===== src/rtl/seg_scan_ctrl.sv =====
// Eight-digit seven-segment scan controller: SHOW/BLANK slots per digit, frame tick on digit-0 wrap.
// Optional blink feature enabled by defining SEG_BLINK_EN (adds blink_mask port and frame counter).
module seg_scan_ctrl #(
   parameter int PRESCALE  = 50000,
   parameter int BLANK_CYC = 16,
   parameter int BLINK_DIV = 64
) (
   input  logic       clk,
   input  logic       rst_n,
   input  logic       en,
   input  logic [7:0] digit_mask,
`ifdef SEG_BLINK_EN
   input  logic [7:0] blink_mask,
`endif
   output logic [2:0] sel,
   output logic [7:0] an_n,
   output logic       seg_blank,
   output logic       frame_tick
);

   localparam int CW = (PRESCALE > 1) ? $clog2(PRESCALE) : 1;
   localparam logic [CW-1:0] SHOW_LAST  = CW'(PRESCALE - BLANK_CYC - 1);
   localparam logic [CW-1:0] BLANK_LAST = CW'(BLANK_CYC - 1);

   localparam logic [1:0] ST_IDLE  = 2'd0;
   localparam logic [1:0] ST_SHOW  = 2'd1;
   localparam logic [1:0] ST_BLANK = 2'd2;

   logic [1:0]    r_state;
   logic [CW-1:0] r_cnt;
   logic [2:0]    r_sel;
   logic [7:0]    r_an_n;
   logic          r_blank;
   logic          r_tick;

   logic [1:0]    w_state_nxt;
   logic [CW-1:0] w_cnt_nxt;
   logic [2:0]    w_sel_nxt;
   logic          w_tick_nxt;
   logic          w_blinked;
   logic          w_lit;
   logic [7:0]    w_an_nxt;
   logic          w_blank_nxt;

   always_comb begin
      w_state_nxt = r_state;
      w_cnt_nxt   = r_cnt;
      w_sel_nxt   = r_sel;
      w_tick_nxt  = 1'b0;
      if (!en) begin
         w_state_nxt = ST_IDLE;
         w_cnt_nxt   = '0;
         w_sel_nxt   = 3'd0;
      end else begin
         case (r_state)
            ST_IDLE: begin
               w_state_nxt = ST_SHOW;
               w_cnt_nxt   = '0;
               w_sel_nxt   = 3'd0;
            end
            ST_SHOW: begin
               if (r_cnt == SHOW_LAST) begin
                  w_state_nxt = ST_BLANK;
                  w_cnt_nxt   = '0;
               end else begin
                  w_cnt_nxt = r_cnt + CW'(1);
               end
            end
            ST_BLANK: begin
               if (r_cnt == BLANK_LAST) begin
                  // sel only moves here, so a lit digit never sees its select change
                  w_state_nxt = ST_SHOW;
                  w_cnt_nxt   = '0;
                  w_sel_nxt   = r_sel + 3'd1;
                  w_tick_nxt  = (r_sel == 3'd7);
               end else begin
                  w_cnt_nxt = r_cnt + CW'(1);
               end
            end
            default: begin
               w_state_nxt = ST_IDLE;
               w_cnt_nxt   = '0;
               w_sel_nxt   = 3'd0;
            end
         endcase
      end
   end

`ifdef SEG_BLINK_EN
   localparam int FW = (BLINK_DIV > 1) ? $clog2(BLINK_DIV) : 1;
   localparam logic [FW-1:0] FDIV_LAST = FW'(BLINK_DIV - 1);

   logic [FW-1:0] r_fcnt;
   logic          r_phase;
   logic [FW-1:0] w_fcnt_nxt;
   logic          w_phase_nxt;

   always_comb begin
      w_fcnt_nxt  = r_fcnt;
      w_phase_nxt = r_phase;
      if (!en) begin
         w_fcnt_nxt  = '0;
         w_phase_nxt = 1'b0;
      end else if (w_tick_nxt) begin
         if (r_fcnt == FDIV_LAST) begin
            w_fcnt_nxt  = '0;
            w_phase_nxt = ~r_phase;
         end else begin
            w_fcnt_nxt = r_fcnt + FW'(1);
         end
      end
   end

   // Next-cycle phase so digit 0 obeys the new phase in the very first slot of the frame
   assign w_blinked = w_phase_nxt & blink_mask[w_sel_nxt];

   always_ff @(posedge clk or negedge rst_n) begin
      if (!rst_n) begin
         r_fcnt  <= '0;
         r_phase <= 1'b0;
      end else begin
         r_fcnt  <= w_fcnt_nxt;
         r_phase <= w_phase_nxt;
      end
   end
`else
   assign w_blinked = 1'b0;
`endif

   assign w_lit       = (w_state_nxt == ST_SHOW) && digit_mask[w_sel_nxt] && !w_blinked;
   assign w_an_nxt    = w_lit ? ~(8'b1 << w_sel_nxt) : 8'hFF;
   assign w_blank_nxt = (w_state_nxt != ST_SHOW);

   always_ff @(posedge clk or negedge rst_n) begin
      if (!rst_n) begin
         r_state <= ST_IDLE;
         r_cnt   <= '0;
         r_sel   <= 3'd0;
         r_an_n  <= 8'hFF;
         r_blank <= 1'b1;
         r_tick  <= 1'b0;
      end else begin
         r_state <= w_state_nxt;
         r_cnt   <= w_cnt_nxt;
         r_sel   <= w_sel_nxt;
         r_an_n  <= w_an_nxt;
         r_blank <= w_blank_nxt;
         r_tick  <= w_tick_nxt;
      end
   end

   assign sel        = r_sel;
   assign an_n       = r_an_n;
   assign seg_blank  = r_blank;
   assign frame_tick = r_tick;

endmodule

===== config.mk =====
export PLATFORM = asap7
export DESIGN_NAME = seg_scan_ctrl
export DESIGN_NICKNAME = d
export VERILOG_FILES = /design/src/rtl/seg_scan_ctrl.sv
export SDC_FILE = /design/constraint.sdc
export NUM_CORES = 1
export LEC_CHECK = 0
export BUFFER_PORTS_ARGS = -buffer_cell BUFx2_ASAP7_75t_R
export CORE_ASPECT_RATIO = 0.8
export CORE_MARGIN = 1
export CORE_UTILIZATION = 50
export CORNER = BC
export CTS_BUF_LIST = BUFx8_ASAP7_75t_R
export DETAILED_ROUTE_END_ITERATION = 8
export GPL_ROUTABILITY_DRIVEN = 0
export PLACE_DENSITY = 0.72
export SYNTH_ARGS = -nofsm -noshare
export SYNTH_HDL_FRONTEND = slang
export SYNTH_SLANG_ARGS = --single-unit

===== constraint.sdc =====
# times in ps, capacitances in fF
create_clock -name clk -period 730 [get_ports clk]
set_clock_uncertainty 10 [all_clocks]
set_input_delay 146 -clock clk [delete_from_list [all_inputs] [get_ports clk]]
set_output_delay 146 -clock clk [all_outputs]
set_load 2 [all_outputs]

Yosys cells after proc, flatten, opt, wreduce, memory -nomap -nowiden
Index checks and enable logic that the tools add are counted.

Register bits after elaboration: 31. Input bits: 11. Output and inout bits: 13. Logic and storage cells: 37.

Add/sub/neg operators: 2. Magnitude comparators: 1. Equality and inequality tests: 7. Shift operators: 1. Multiplexer cells: 17. Bitwise operators: 1. Reduce and logical (&&, ||, !) cells: 2.

Operators by type and width (number): 16-bit two-way mux (3); 16-bit case mux with 2 select lines (1); 16-bit by 1-bit adder with 16-bit output, second input constant (1); 16-bit == test, second input constant (1); 16-bit by 4-bit == test with 1-bit output, second input constant (1); 8-bit two-way mux (1); 8-bit NOT (1); 1-bit by 3-bit left shift with 8-bit output, first input constant (1); 2-bit two-way mux (3); 3-bit two-way mux (2); 2-bit case mux with 3 select lines (1); 3-bit case mux with 2 select lines (1); 2-bit by 1-bit == test with 1-bit output, second input constant (2); 3-bit by 4-bit < comparator with 1-bit output, second input constant (1); 1-bit two-way mux (4); 3-bit by 1-bit adder with 3-bit output, second input constant (1); 1-bit binary-select mux with 3-bit select (1); 3-bit == test, second input constant (1); 2-bit == test, second input constant (1); 2-bit zero test (1); 2-bit by 1-bit != test with 1-bit output, second input constant (1); 1-bit logical AND (1).

Logic depth before layout (Yosys ltp)
Gate-level depths: netlist (run 1).

Depth in word-level cells: 8. Mapped depth: 8. Mapped depth without buffers: 7.

Least setup slack after synthesis (run 1)
No wires, ideal clock.

Path kind: input to register. Start point: input en. End point: register r_an_n[7], in the netlist an_n[7]. Library setup time: 5.7 ps. Arrival: 292.8 ps. Required time: 714.3 ps. Path slack: 421.5 ps. Cell stages on the path: 7. Path buffers: 0. Cells stage by stage: INVx1 > OR3x1 > OR4x1 > OA211x2 > OA21x2 > AO21x1 > OR3x1.

Longest elaborated chain between the ends: 5.

Ends and longest elaborated chain: from (decl) (line 10) `input logic en,`; 3-bit two-way mux (line 50) `if (!en) begin`; 1-bit binary-select mux with 3-bit select (line 130) `assign w_lit = (w_state_nxt == ST_SHOW) && digit_mask[w_sel_nxt] && !w_blinked;`; 1-bit two-way mux (implied by the code) (line 130); 1-bit logical AND (line 130); 8-bit two-way mux * (line 131) `assign w_an_nxt = w_lit ? ~(8'b1 << w_sel_nxt) : 8'hFF;`; via w_an_nxt[7] (line 42) `logic [7:0] w_an_nxt;`; to (signal assigned) (line 146) `r_an_n <= w_an_nxt;`; to (decl) (line 32) `logic [7:0] r_an_n;`.

The timed path passes the listed nets; every way through them passes the cells marked *. The select of a mux whose other input is x is not followed.

Final worst setup path (run 1)
Start point: register r_sel[1], in the netlist sel[1]. End point: output sel[1].

RTL lines: from (decl) (line 31) `logic [2:0] r_sel;`; from (signal assigned) (line 145) `r_sel <= w_sel_nxt;`; to (decl) (line 15) `output logic [2:0] sel,`.

No word-level cell between the ends.

==> results.md, run 1 <==
- The flow ran to the end, and the final reports show no timing, DRC or antenna violations.
- After layout, the worst path uses a little over two fifths of the clock period.
- Walking the worst path, the cells encountered are INVx1, BUFx2.
- Gates resized during post-CTS repair numbered 0.
- The worst path in the final design needs a cycle of 321 ps, including I/O delays and setup.
- The worst-case IR drop observed on VDD is 0.00101 V.
- Setup repair after global routing left no endpoint under its margin.
- The worst hold-check path type is flop to flop.
- On the critical path the largest part of the delay comes from flip-flops.
- The clock-pin slew reported for the worst setup and hold paths after clock tree synthesis is 12 ps.
- The data required time of the worst path is 574 ps.
- The number of failing setup endpoints in the final timing report is 0.
- The count of pins on the block boundary is 24.
- Summing every instance area after synthesis gives 27.2 µm².
- Max-cap violations in this run came to 0.
- In this run the tool buffered the top-level ports with 23 buffer cells.
- By area the synthesized netlist is led by DFFASRHQNx1_ASAP7_75t_R (43%), AND3x1_ASAP7_75t_R (6.4%), NAND2x1_ASAP7_75t_R (5.8%).
- The deepest level of the CTS H-tree is 2.
- The worst setup path is launched from a flop.
- Dividing the detail-routed wire length by the instance count gives 1.58 µm.
- Of all nets on the critical path, the largest fanout is 10.
- The flop-to-flop setup slack is 438 ps.
- CTS saw 31 sinks.
- The source-to-sink clock delay at the later pin of the worst-skew pair is 36 ps.
- The count of nets left with antenna violations once routing finished came out at 0.
- The total setup buffers inserted after CTS is 0.
- The number of distinct library cells after synthesis is 32.
- The most used flip-flop cell after synthesis is DFFASRHQNx1_ASAP7_75t_R.
- Of all flip-flops after synthesis, the portion carrying an async set or reset was 100%.
- The violation count after the first detailed-route iteration is 53.
- Counting the fill cells in the layout gives 299.
- The analysis attributes to cell leakage a power of about 0.017 µW.
- The post-synthesis cell count is slightly below 200.
- The clock passes through at most 2 buffers.
- The number of global-route vias before repair is roughly 1700.
- The initial utilization of the core area, before any placement, comes to 51.1%.
- After global routing the overflow that remains totals 0.
- The total stage count of the critical path is 2.
- Clock tree synthesis selected as its root buffer the cell BUFx8_ASAP7_75t_R.
- In the routed layout, each cell is associated on average with a via count of 6.55.
- The fraction of the yosys area taken by sequential cells is between 40% and 50%.
- The clock power share is 54.9%.
- The total global-route track usage is approximately 7.1%.
- The switching share of power is 27.1%.
- The endpoint identified for the worst register-to-register timing path is r_cnt[15].
- On the critical path, the stage with the largest delay is an instance of DFFASRHQNx1_ASAP7_75t_R.
- Cell internal power was estimated by the tool at about 83 µW.
- The path with the worst hold slack has its endpoint at r_cnt[9].
- Dividing total power by cell area gives a power density of 3530 nW/µm².
- Setup total negative slack on the finished layout was measured at 0 ps.
- The number of vias after detailed routing is about 2000.
- For the pin with the worst max-slew slack, the measured transition is 111 ps.
- The sequential group share of total power is 37.5%.
- The number of hold buffers added after CTS was 0.
- STA classifies the critical path endpoint as a primary output.
- Counting the buffers created by CTS gives 5.
- The largest single stage delay on the critical path is 66 ps.
- The worst reg2reg path startpoint is r_cnt[0].
- The number of failing hold endpoints at the final stage is 0.
- The total number of placement rows is 24.
- The top cell type's share of synthesized area is a little over two fifths.
- The number of slew-limit violations in the final report is 0.
- The worst hold path begins at r_cnt[9].
- The number of buffers and inverters on the critical path is 2.
- The worst hold path was traced through 2 stages.
- The core region is around 53 µm².
- The setup path with the least slack is of type flop to primary output.
- The clock tree from TritonCTS is built.
- The DRC violation count after routing is 0.
- The number of diodes is 0.
- The first global-routing pass estimated a little under 800 µm of wire.
- Detailed placement ended at an HPWL of 347 µm.
- The area added between synthesis and finish is 18.6%.
- By count the netlist is led by DFFASRHQNx1_ASAP7_75t_R (31), INVx1_ASAP7_75t_R (26), AND3x1_ASAP7_75t_R (20).
- Combinational cells account for 7.6% of the total power.
- The most frequently used cell type in the post-synthesis netlist is DFFASRHQNx1_ASAP7_75t_R.
- The count of yosys warnings during synthesis is 1.
- After synthesis, the mean cell area works out to roughly 0.14 µm².
- The peak clock frequency supported by timing is about 3.1 GHz.
- The final wirelength is between 400 and 500 µm.
- The die extent in x is 10.2 µm.
- The arrival time at the worst endpoint is ~160 ps.
- The maximum number of pins on one net before global-route repair is 32.
- The worst pin sits at a relative slew slack of between 60 and 70%.
- Measured along the y axis, the die boundary spans 8.59 µm.
- Synthesis inferred 31 register bits.
- The first detailed-routing pass took 2 iterations.
- The total die area is slightly below 90 µm².
- The layout cell share with drive strength beyond 1 is between 20% and 30%.
- The final-stage net count is 261.
- The biggest area contributor in the post-synthesis netlist is DFFASRHQNx1_ASAP7_75t_R.
- The count of cells along the worst register-to-register path is 7.
- The net switching power is 30.9 µW.
- The final design utilization is 60.6%.
-- layout make-up --
class / count / area [µm²] / share of cell area (%)
Tap cell: 48 / 1.40 / 4.34
Sequential cell: 31 / 11.8 / 36.5
Multi-Input combinational cell: 131 / 13.7 / 42.4
Inverter: 27 / 1.20 / 3.71
Tie cell: 31 / 1.36 / 4.21
Clock inverter: 2 / 0.131 / 0.407
Clock buffer: 6 / 1.05 / 3.26
Timing Repair Buffer: 23 / 1.68 / 5.20
-- how the worst max path moves through the flow --
stage	startpoint	to
3_5_place_dp	en	an_n[7]
6_report	sel[1]	sel[1]
4_1_cts	sel[1]	sel[1]
3_3_place_gp	en	an_n[5]
2_1_floorplan	en	an_n[7]
5_1_grt	sel[1]	sel[1]
-- flip-flops by register name, summed over array words and instances (netlist names) --
| signal | cells |
|---|---|
| r_cnt | 16 |
| frame_tick | 1 |
| seg_blank | 1 |
| r_state | 2 |
| an_n | 8 |
| sel | 3 |
-- cell usage in the layout (no fill, tap or decap) --
cell type	n
AO31x2_ASAP7_75t_R	2
INVx2_ASAP7_75t_R	2
AND2x2_ASAP7_75t_R	11
AO21x1_ASAP7_75t_R	6
OAI22x1_ASAP7_75t_R	1
BUFx2_ASAP7_75t_R	23
INVx3_ASAP7_75t_R	1
BUFx8_ASAP7_75t_R	6
AND3x1_ASAP7_75t_R	20
OR4x1_ASAP7_75t_R	7
OA221x2_ASAP7_75t_R	1
OA211x2_ASAP7_75t_R	2
OR2x2_ASAP7_75t_R	9
OA21x2_ASAP7_75t_R	5
AO32x1_ASAP7_75t_R	3
OR4x2_ASAP7_75t_R	1
OAI21x1_ASAP7_75t_R	3
NOR3x1_ASAP7_75t_R	1
OA31x2_ASAP7_75t_R	1
DFFASRHQNx1_ASAP7_75t_R	31
XOR2x2_ASAP7_75t_R	4
OR3x2_ASAP7_75t_R	2
AND2x4_ASAP7_75t_R	1
OR3x1_ASAP7_75t_R	14
NOR2x1_ASAP7_75t_R	4
INVx1_ASAP7_75t_R	26
NAND2x1_ASAP7_75t_R	18
XNOR2x2_ASAP7_75t_R	2
AND5x2_ASAP7_75t_R	1
AND4x1_ASAP7_75t_R	4
NAND3x1_ASAP7_75t_R	1
OR5x1_ASAP7_75t_R	7
TIEHIx1_ASAP7_75t_R	31
-- power groups by stage --
stage | clock network (µW) | logic (µW) | registers, µW
2_1_floorplan | 0 | 6.23 | 43.0
3_3_place_gp | 0 | 8.64 | 43.5
3_5_place_dp | 0 | 8.65 | 43.5
4_1_cts | 63.1 | 8.66 | 42.6
5_1_grt | 65.0 | 9.24 | 42.6
6_report | 62.5 | 8.68 | 42.6
-- worst min-delay path: stages (launching register included) --
cell and delay, ps:
DFFASRHQNx1_ASAP7_75t_R 44, NAND2x1_ASAP7_75t_R 7, AND3x1_ASAP7_75t_R 12
-- stage by stage --
step | cells | instance area [µm²] | hold WS [ps] | setup slack (ps) | total power, µW
final | 299 | 32.2 | 41.6 | 409 | 114
after global routing | 299 | 32.2 | 43.6 | 406 | 117
after CTS | 299 | 32.2 | 41.6 | 411 | 114
after detailed placement | 291 | 31.0 | 40.2 | 396 | 52.2
after global placement | 291 | 31.0 | 40.5 | 398 | 52.1
after floorplan | 226 | 28.5 | 38.7 | 421 | 49.2
-- kinds of logic (layout without fill, tap and decap cells) --
kind of cell	after synthesis	in the layout	share of synthesized area, %
simple gates	101	101	35.6
buf+inv	33	58	6.28
flops	31	31	43.3
compound gates	24	24	11.2
xor+xnor	6	6	3.54
other cells	1	31	0.161
-- per-layer routing --
| layer | vias up | GRT usage, % | routed length, µm |
|---|---|---|---|
| M2 | 1076 | 18.1 | 197 |
| M3 | 106 | 11.9 | 211 |
| M1 | 754 | - | - |
| M4 | 21 | 2.78 | 48 |
| M5 | 0 | 2.47 | 16 |
| M7 | - | 0 | 0 |
| M6 | 0 | 0 | 0 |
(Power assumes the default switching activity.)
==> run 2: changes to the inputs <==
Settings changed: PLACE_DENSITY 0.72 to 0.74.
Clock period 730 ps to 286 ps, I/O delays scaled along.
==> results.md, run 2 (synthesis gave the netlist of run 1 again) <==
- The transition time at the pin with the least slew margin is 114 ps (was 111 ps).
- The number of global-route vias before repair is 1798 (was 1701).
- The flip-flop count of the largest register after layout is 16 (unchanged).
- The violation count after the first detailed-route iteration is 43 (was 53).
- The per-cell routed wire length is 1.66 µm (was 1.58 µm).
- The register with the highest flop count was r_cnt (unchanged).
- The layout cell share with drive strength beyond 1 is 31.7% (was 29.5%).
- The worst flop-to-flop path endpoint is r_cnt[15] (unchanged).
- The number of buffers on the longest clock path is 2 (unchanged).
- The largest fanout on the critical path is 4 (was 10).
- The final-stage net count was 269 (was 261).
- The via density per instance is 6.44 (was 6.55).
- The number of slew-limit violations in the final report is 0 (unchanged).
- The placed wire-length estimate came to 371 µm (was 347 µm).
- The number of failing hold endpoints at the final stage was 0 (unchanged).
- The endpoint type of the worst setup path is a flop (was primary output).
- The total negative setup slack is 0 ps (unchanged).
- The total number of placement rows is 24 (unchanged).
- The peak supply drop is 0.00331 V (was 0.00101 V).
- Commonest cells after routing, fill and taps aside: DFFASRHQNx1_ASAP7_75t_R (31), TIEHIx1_ASAP7_75t_R (31), INVx1_ASAP7_75t_R (26) (unchanged).
- The clock-pin slew reported for the worst setup and hold paths after clock tree synthesis was 11 ps (was 12 ps).
- The power density of the placed cells is 8880 nW/µm² (was 3530 nW/µm²).
- The pre-CTS setup slack is 4.38 ps (was 396 ps).
- The clock tree from TritonCTS is built (unchanged).
- RSZ-0062 raised after global routing: no (unchanged).
- The start-to-end type of the worst setup path is flop to flop (was flop to primary output).
- The deepest level of the CTS H-tree is 2 (unchanged).
- The source-to-sink clock delay at the later pin of the worst-skew pair is 36 ps (about the same).
- The total of cells resized after clock tree synthesis is 0 (unchanged).
- The worst path setup slack after routing came to 11.9 ps (was 409 ps).
- The wire length on M4 came to 50 µm (was 48 µm).
- The number of iterations in the first detailed-routing pass is 4 (was 2).
- The total routed wire length on the M2 layer is 201 µm (was 197 µm).
- The final critical-path share of the clock period is 95.9%.
- The number of vias after detailed routing is 1976 (was 1957).
- The number of failing setup endpoints in the final timing report is 0 (unchanged).
- The cell at the root of the clock tree is BUFx8_ASAP7_75t_R (unchanged).
- The max-slew headroom at the worst pin is 64.5% (was 65.5%).
- The total power draw is 293 µW (was 114 µW).
- The minimum period implied by the final worst setup slack is 274 ps.
- The count of pins on the block boundary is 24 (unchanged).
- The total CTS buffers is 5 (unchanged).
- The launch point of the worst hold path is en (was r_cnt[9]).
- The flop-to-flop setup slack is 12 ps (was 438 ps).
- The wire length of the first global-routing pass is 820 µm (was 794 µm).
- The data required time of the worst path is 298 ps (was 574 ps).
- The worst reg2reg path startpoint is r_cnt[2] (was r_cnt[0]).
- The core box area is 53.2 µm² (unchanged).
- The effective utilization at floorplan is 51.1% (unchanged).
- The number of max-cap violations was 0 (unchanged).
- The number of diodes is 0 (unchanged).
- The number of buffers inserted by port buffering was 23 (unchanged).
- The total global routing overflow is 0 (unchanged).
- The depth of the worst hold-timing path is 2 (unchanged).
- The worst hold-check path type is primary input to flop (was flop to flop).
- The die extent in x is 10.2 µm (unchanged).
- The total die area is 88.0 µm² (unchanged).
- The total global-route track usage was 7.40% (was 7.10%).
- The area added between synthesis and finish is 21.2% (was 18.6%).
- The endpoint with the worst hold slack is r_state[1] (was r_cnt[9]).
- The DRC violation count after routing is 0 (unchanged).
- The static leakage is 0.0178 µW (was 0.0167 µW).
- The startpoint kind of the worst setup timing path is a flop (unchanged).
- Outcome: finished clean (unchanged).
- The height of the die was 8.59 µm (unchanged).
- The total of hold buffers inserted after clock tree synthesis is 0 (unchanged).
- The sink count of the clock tree came to 31 (unchanged).
- The count of cells along the worst register-to-register path is 7 (unchanged).
- The total M3 wirelength after detailed routing came to 240 µm (was 211 µm).
- The arrival time at the worst endpoint came to 286 ps (was 165 ps).
- The number of nets with antenna violations after routing was 0 (unchanged).
- The final design utilization was 61.9% (was 60.6%).
- The maximum number of pins on one net before global-route repair was 32 (unchanged).
- The final wirelength is 509 µm (was 473 µm).
- Timing would allow up to ~3.6 GHz.
-- run 2: stage by stage --
stage                     cells  hold slack (ps)  cell area [µm²]
after floorplan             226             21.4             28.5
after global placement      298             40.4             31.7
after CTS                   306             25.4             32.8
after global routing        307             24.5             32.9
final                       307             25.6             32.9
after detailed placement    298             40.5             31.7
-- run 2: layout make-up --
cell class | count | area (µm²)
Tap cell | 48 | 1.40
Inverter | 27 | 1.20
Timing Repair Buffer | 31 | 2.38
Sequential cell | 31 | 11.8
Multi-Input combinational cell | 131 | 13.7
Tie cell | 31 | 1.36
Fill cell | 283 | 20.3
Clock inverter | 2 | 0.131
Clock buffer | 6 | 1.05
-- run 2: critical path, cell delays in order, from the launching register on --
cell and delay (ps):
DFFASRHQNx1_ASAP7_75t_R 45, OR5x1_ASAP7_75t_R 43, OR5x1_ASAP7_75t_R 42, OR2x2_ASAP7_75t_R 25, OR3x1_ASAP7_75t_R 29, OR3x1_ASAP7_75t_R 26
XOR2x2_ASAP7_75t_R 26, AND2x4_ASAP7_75t_R 13
-- run 2: worst max-delay path by stage --
stage | startpoint | endpoint | slack, ps | depth (start not counted)
after CTS | r_cnt[2] | r_cnt[15] | 3 | 7
final | r_cnt[2] | r_cnt[15] | 12 | 7
after floorplan | r_cnt[0] | r_cnt[15] | 9 | 8
after global placement | r_cnt[2] | r_cnt[15] | 7 | 7
after global routing | r_cnt[3] | r_cnt[15] | 6 | 7
after detailed placement | r_cnt[2] | r_cnt[15] | 4 | 7
-- run 2: report_power, final --
group | internal [µW] | switching (µW)
logic | 8.57 | 16.6
registers | 107 | 0.668
clock network | 97.4 | 62.8
total | 212 | 80.0
-- run 2: metal layers --
layer	global-route usage (%)	share of wire, %	up-vias
M7	0	0	-
M4	3.21	9.8	21
M6	0	0	0
M5	2.61	3.3	0
M1	-	-	770
M3	13.0	47	102
M2	17.8	39	1083
-- run 2: what timing repair did --
action,in CTS,in global routing
hold endpoints to repair,0,0
setup buffers,0,1
endpoints found under the setup margin,0,1
==> run 3: changes to the inputs <==
Settings changed: CELL_PAD_IN_SITES_DETAIL_PLACEMENT set to 0, CELL_PAD_IN_SITES_GLOBAL_PLACEMENT set to 1, CORE_UTILIZATION 50 to 44, PLACE_DENSITY 0.74 to unset, PLACE_DENSITY_LB_ADDON set to 0.1, SETUP_SLACK_MARGIN set to 15.0.
==> results.md, run 3 (synthesis gave the netlist of run 1 again) <==
- RSZ-0062 raised after global routing: yes (was no).
- The area of the multi-input gates is 13.7 µm² (about the same).
- The peak supply drop is 0.00229 V (was 0.00331 V).
- The count of pins on the block boundary is 24 (unchanged).
- The count of fill cells added during filler insertion is 331 (was 283).
- The final-stage net count is 275 (was 269).
- The via density per instance is 6.56 (was 6.44).
- The count of cells along the worst register-to-register path is 7 (unchanged).
- The total of hold buffers inserted after clock tree synthesis was 0 (unchanged).
- The number of iterations in the first detailed-routing pass is 2 (was 4).
- The area added between synthesis and finish is 23.4% (was 21.2%).
- The start-to-end type of the worst setup path is flop to flop (unchanged).
- The final design utilization came to 56.8% (was 61.9%).
- The final cell area excluding filler cells is 33.5 µm² (was 32.9 µm²).
- The total global routing overflow was 0 (unchanged).
- The flop-to-flop setup slack was 20 ps (was 12 ps).
- The per-cell routed wire length is 1.65 µm (was 1.66 µm).
- The total area of sequential cells is 11.8 µm² (unchanged).
- The maximum number of pins on one net before global-route repair is 32 (unchanged).
- The power density of the placed cells was 8730 nW/µm² (was 8880 nW/µm²).
- The number of buffers inserted by port buffering is 23 (unchanged).
- The number of buffers and inverters on the critical path is 0 (unchanged).
- The worst reg2reg path startpoint is r_cnt[4] (was r_cnt[2]).
- The largest fanout on the critical path is 4 (unchanged).
- The number of failing hold endpoints at the final stage is 0 (unchanged).
- The source-to-sink clock delay at the later pin of the worst-skew pair was 36 ps (about the same).
- The total die area is 97.3 µm² (was 88.0 µm²).
- The final critical-path share of the clock period is 93.0% (was 95.9%).
- The peak clock frequency supported by timing is 3.76 GHz (was 3.65 GHz).
- Commonest cells after routing, fill and taps aside: DFFASRHQNx1_ASAP7_75t_R (31), TIEHIx1_ASAP7_75t_R (31), INVx1_ASAP7_75t_R (26) (unchanged).
- The number of diodes was 0 (unchanged).
- The die extent in x is 10.8 µm (was 10.2 µm).
- The register with the highest flop count is r_cnt (unchanged).
- The cell at the root of the clock tree is BUFx8_ASAP7_75t_R (unchanged).
- The endpoint with the worst hold slack is r_state[1] (unchanged).
- The placed wire-length estimate is 387 µm (was 371 µm).
- The total negative setup slack is 0 ps (unchanged).
- The height of the die is 9.03 µm (was 8.59 µm).
- The number of global-route vias before repair was 1781 (was 1798).
- The launch point of the worst hold path is en (unchanged).
- The transition time at the pin with the least slew margin came to 119 ps (was 114 ps).
- Outcome: finished clean (unchanged).
- The number of nets with antenna violations after routing is 0 (unchanged).
- The max-slew headroom at the worst pin came to 62.8% (was 64.5%).
- The startpoint kind of the worst setup timing path is a flop (unchanged).
- The total power draw is 293 µW (about the same).
- The minimum period implied by the final worst setup slack was 266 ps (was 274 ps).
- The flip-flop count of the largest register after layout is 16 (unchanged).
- The endpoint type of the worst setup path is a flop (unchanged).
- The number of failing setup endpoints in the final timing report is 0 (unchanged).
- The total number of placement rows is 25 (was 24).
- The layout cell share with drive strength beyond 1 is 33.6% (was 31.7%).
- The sink count of the clock tree is 31 (unchanged).
- The core box area came to 59.0 µm² (was 53.2 µm²).
- The clock-pin slew reported for the worst setup and hold paths after clock tree synthesis is 11 ps (about the same).
- The placed standard-cell area is 32.1 µm² (was 31.7 µm²).
- The DRC violation count after routing is 0 (unchanged).
- The worst hold-check path type is primary input to flop (unchanged).
- Worst-path cell chain: OR5x1, OR5x1, OR2x2, OR3x1, OR3x1, XOR2x2, AND2x4 (unchanged).
- The arrival time at the worst endpoint came to 279 ps (was 286 ps).
- The number of slew-limit violations in the final report is 0 (unchanged).
- The worst flop-to-flop path endpoint is r_cnt[15] (unchanged).
- The deepest level of the CTS H-tree was 2 (unchanged).
- The maximum single-stage delay on the critical path is 43 ps (was 45 ps).
- The static leakage was 0.0188 µW (was 0.0178 µW).
- The number of vias after detailed routing is 2067 (was 1976).
- The final wirelength is 521 µm (was 509 µm).
- The slowest library cell on the worst path is DFFASRHQNx1_ASAP7_75t_R (unchanged).
- The effective utilization at floorplan is 46.0% (was 51.1%).
- The total global-route track usage was 7.07% (was 7.40%).
- The data required time of the worst path is 299 ps (was 298 ps).
- The violation count after the first detailed-route iteration came to 80 (was 43).
- The number of buffers on the longest clock path was 2 (unchanged).
- The depth of the worst hold-timing path came to 2 (unchanged).
- The total CTS buffers is 5 (unchanged).
- The number of max-cap violations is 0 (unchanged).
- The kind of cell with the highest combined delay on the critical path is simple AND/OR/NAND/NOR gates (unchanged).
- The tightest hold margin is 25.6 ps (about the same).
- The clock tree from TritonCTS was built (unchanged).
- The wire length of the first global-routing pass was 845 µm (was 820 µm).
## run 3: cell count changes in the layout (fill, tap and decap cells not counted)
cell / previous run / this run
BUFx3_ASAP7_75t_R: 8 / 14
AND4x1_ASAP7_75t_R: 4 / 3
AND4x2_ASAP7_75t_R: 0 / 1
## run 3: metal layers
layer	global-route usage (%)	share of wire, %	wire (µm)	vias to the layer above
M1	-	-	-	782
M2	18.9	46	239	1149
M3	10.9	41	212	115
M4	2.35	9.4	49	21
M5	2.92	3.6	19	0
M6	0	0	0	0
M7	0	0	0	-
## run 3: through the flow
step           instances  setup WS [ps]
6_report             315           20.0
5_1_grt              315           14.1
4_1_cts              312           16.5
3_5_place_dp         304           12.9
3_3_place_gp         304           16.2
2_1_floorplan        226           12.4
## run 3: worst max path at each step
stage | from | to | slack [ps] | cells past startpoint
after floorplan | r_cnt[1] | r_cnt[15] | 12 | 7
after global placement | r_cnt[3] | r_cnt[15] | 16 | 7
after detailed placement | r_cnt[3] | r_cnt[15] | 13 | 7
after CTS | r_cnt[3] | r_cnt[15] | 16 | 7
after global routing | r_cnt[4] | r_cnt[15] | 14 | 7
final | r_cnt[4] | r_cnt[15] | 20 | 7
## run 3: final cells by class
type | instances | share of cell area (%)
Timing Repair Buffer | 37 | 8.66
Multi-Input combinational cell | 131 | 40.8
Clock buffer | 6 | 3.13
Sequential cell | 31 | 35.1
Tap cell | 50 | 4.35
Clock inverter | 2 | 0.391
Inverter | 27 | 3.57
Tie cell | 31 | 4.05
## run 3: what timing repair did
action,4_1_cts,5_1_grt
endpoints found under the setup margin,1,5
hold endpoints to repair,0,0
setup buffers,0,3
cloned,0,0
pin swaps,1,1
resized for setup,0,1
## run 3: power breakdown
| part | internal (µW) | total (µW) | switching [µW] |
|---|---|---|---|
| clock network | 97.4 | 160 | 63.0 |
| registers | 106 | 107 | 0.598 |
| logic | 8.57 | 25.2 | 16.6 |
| total | 212 | 293 | 80.2 |
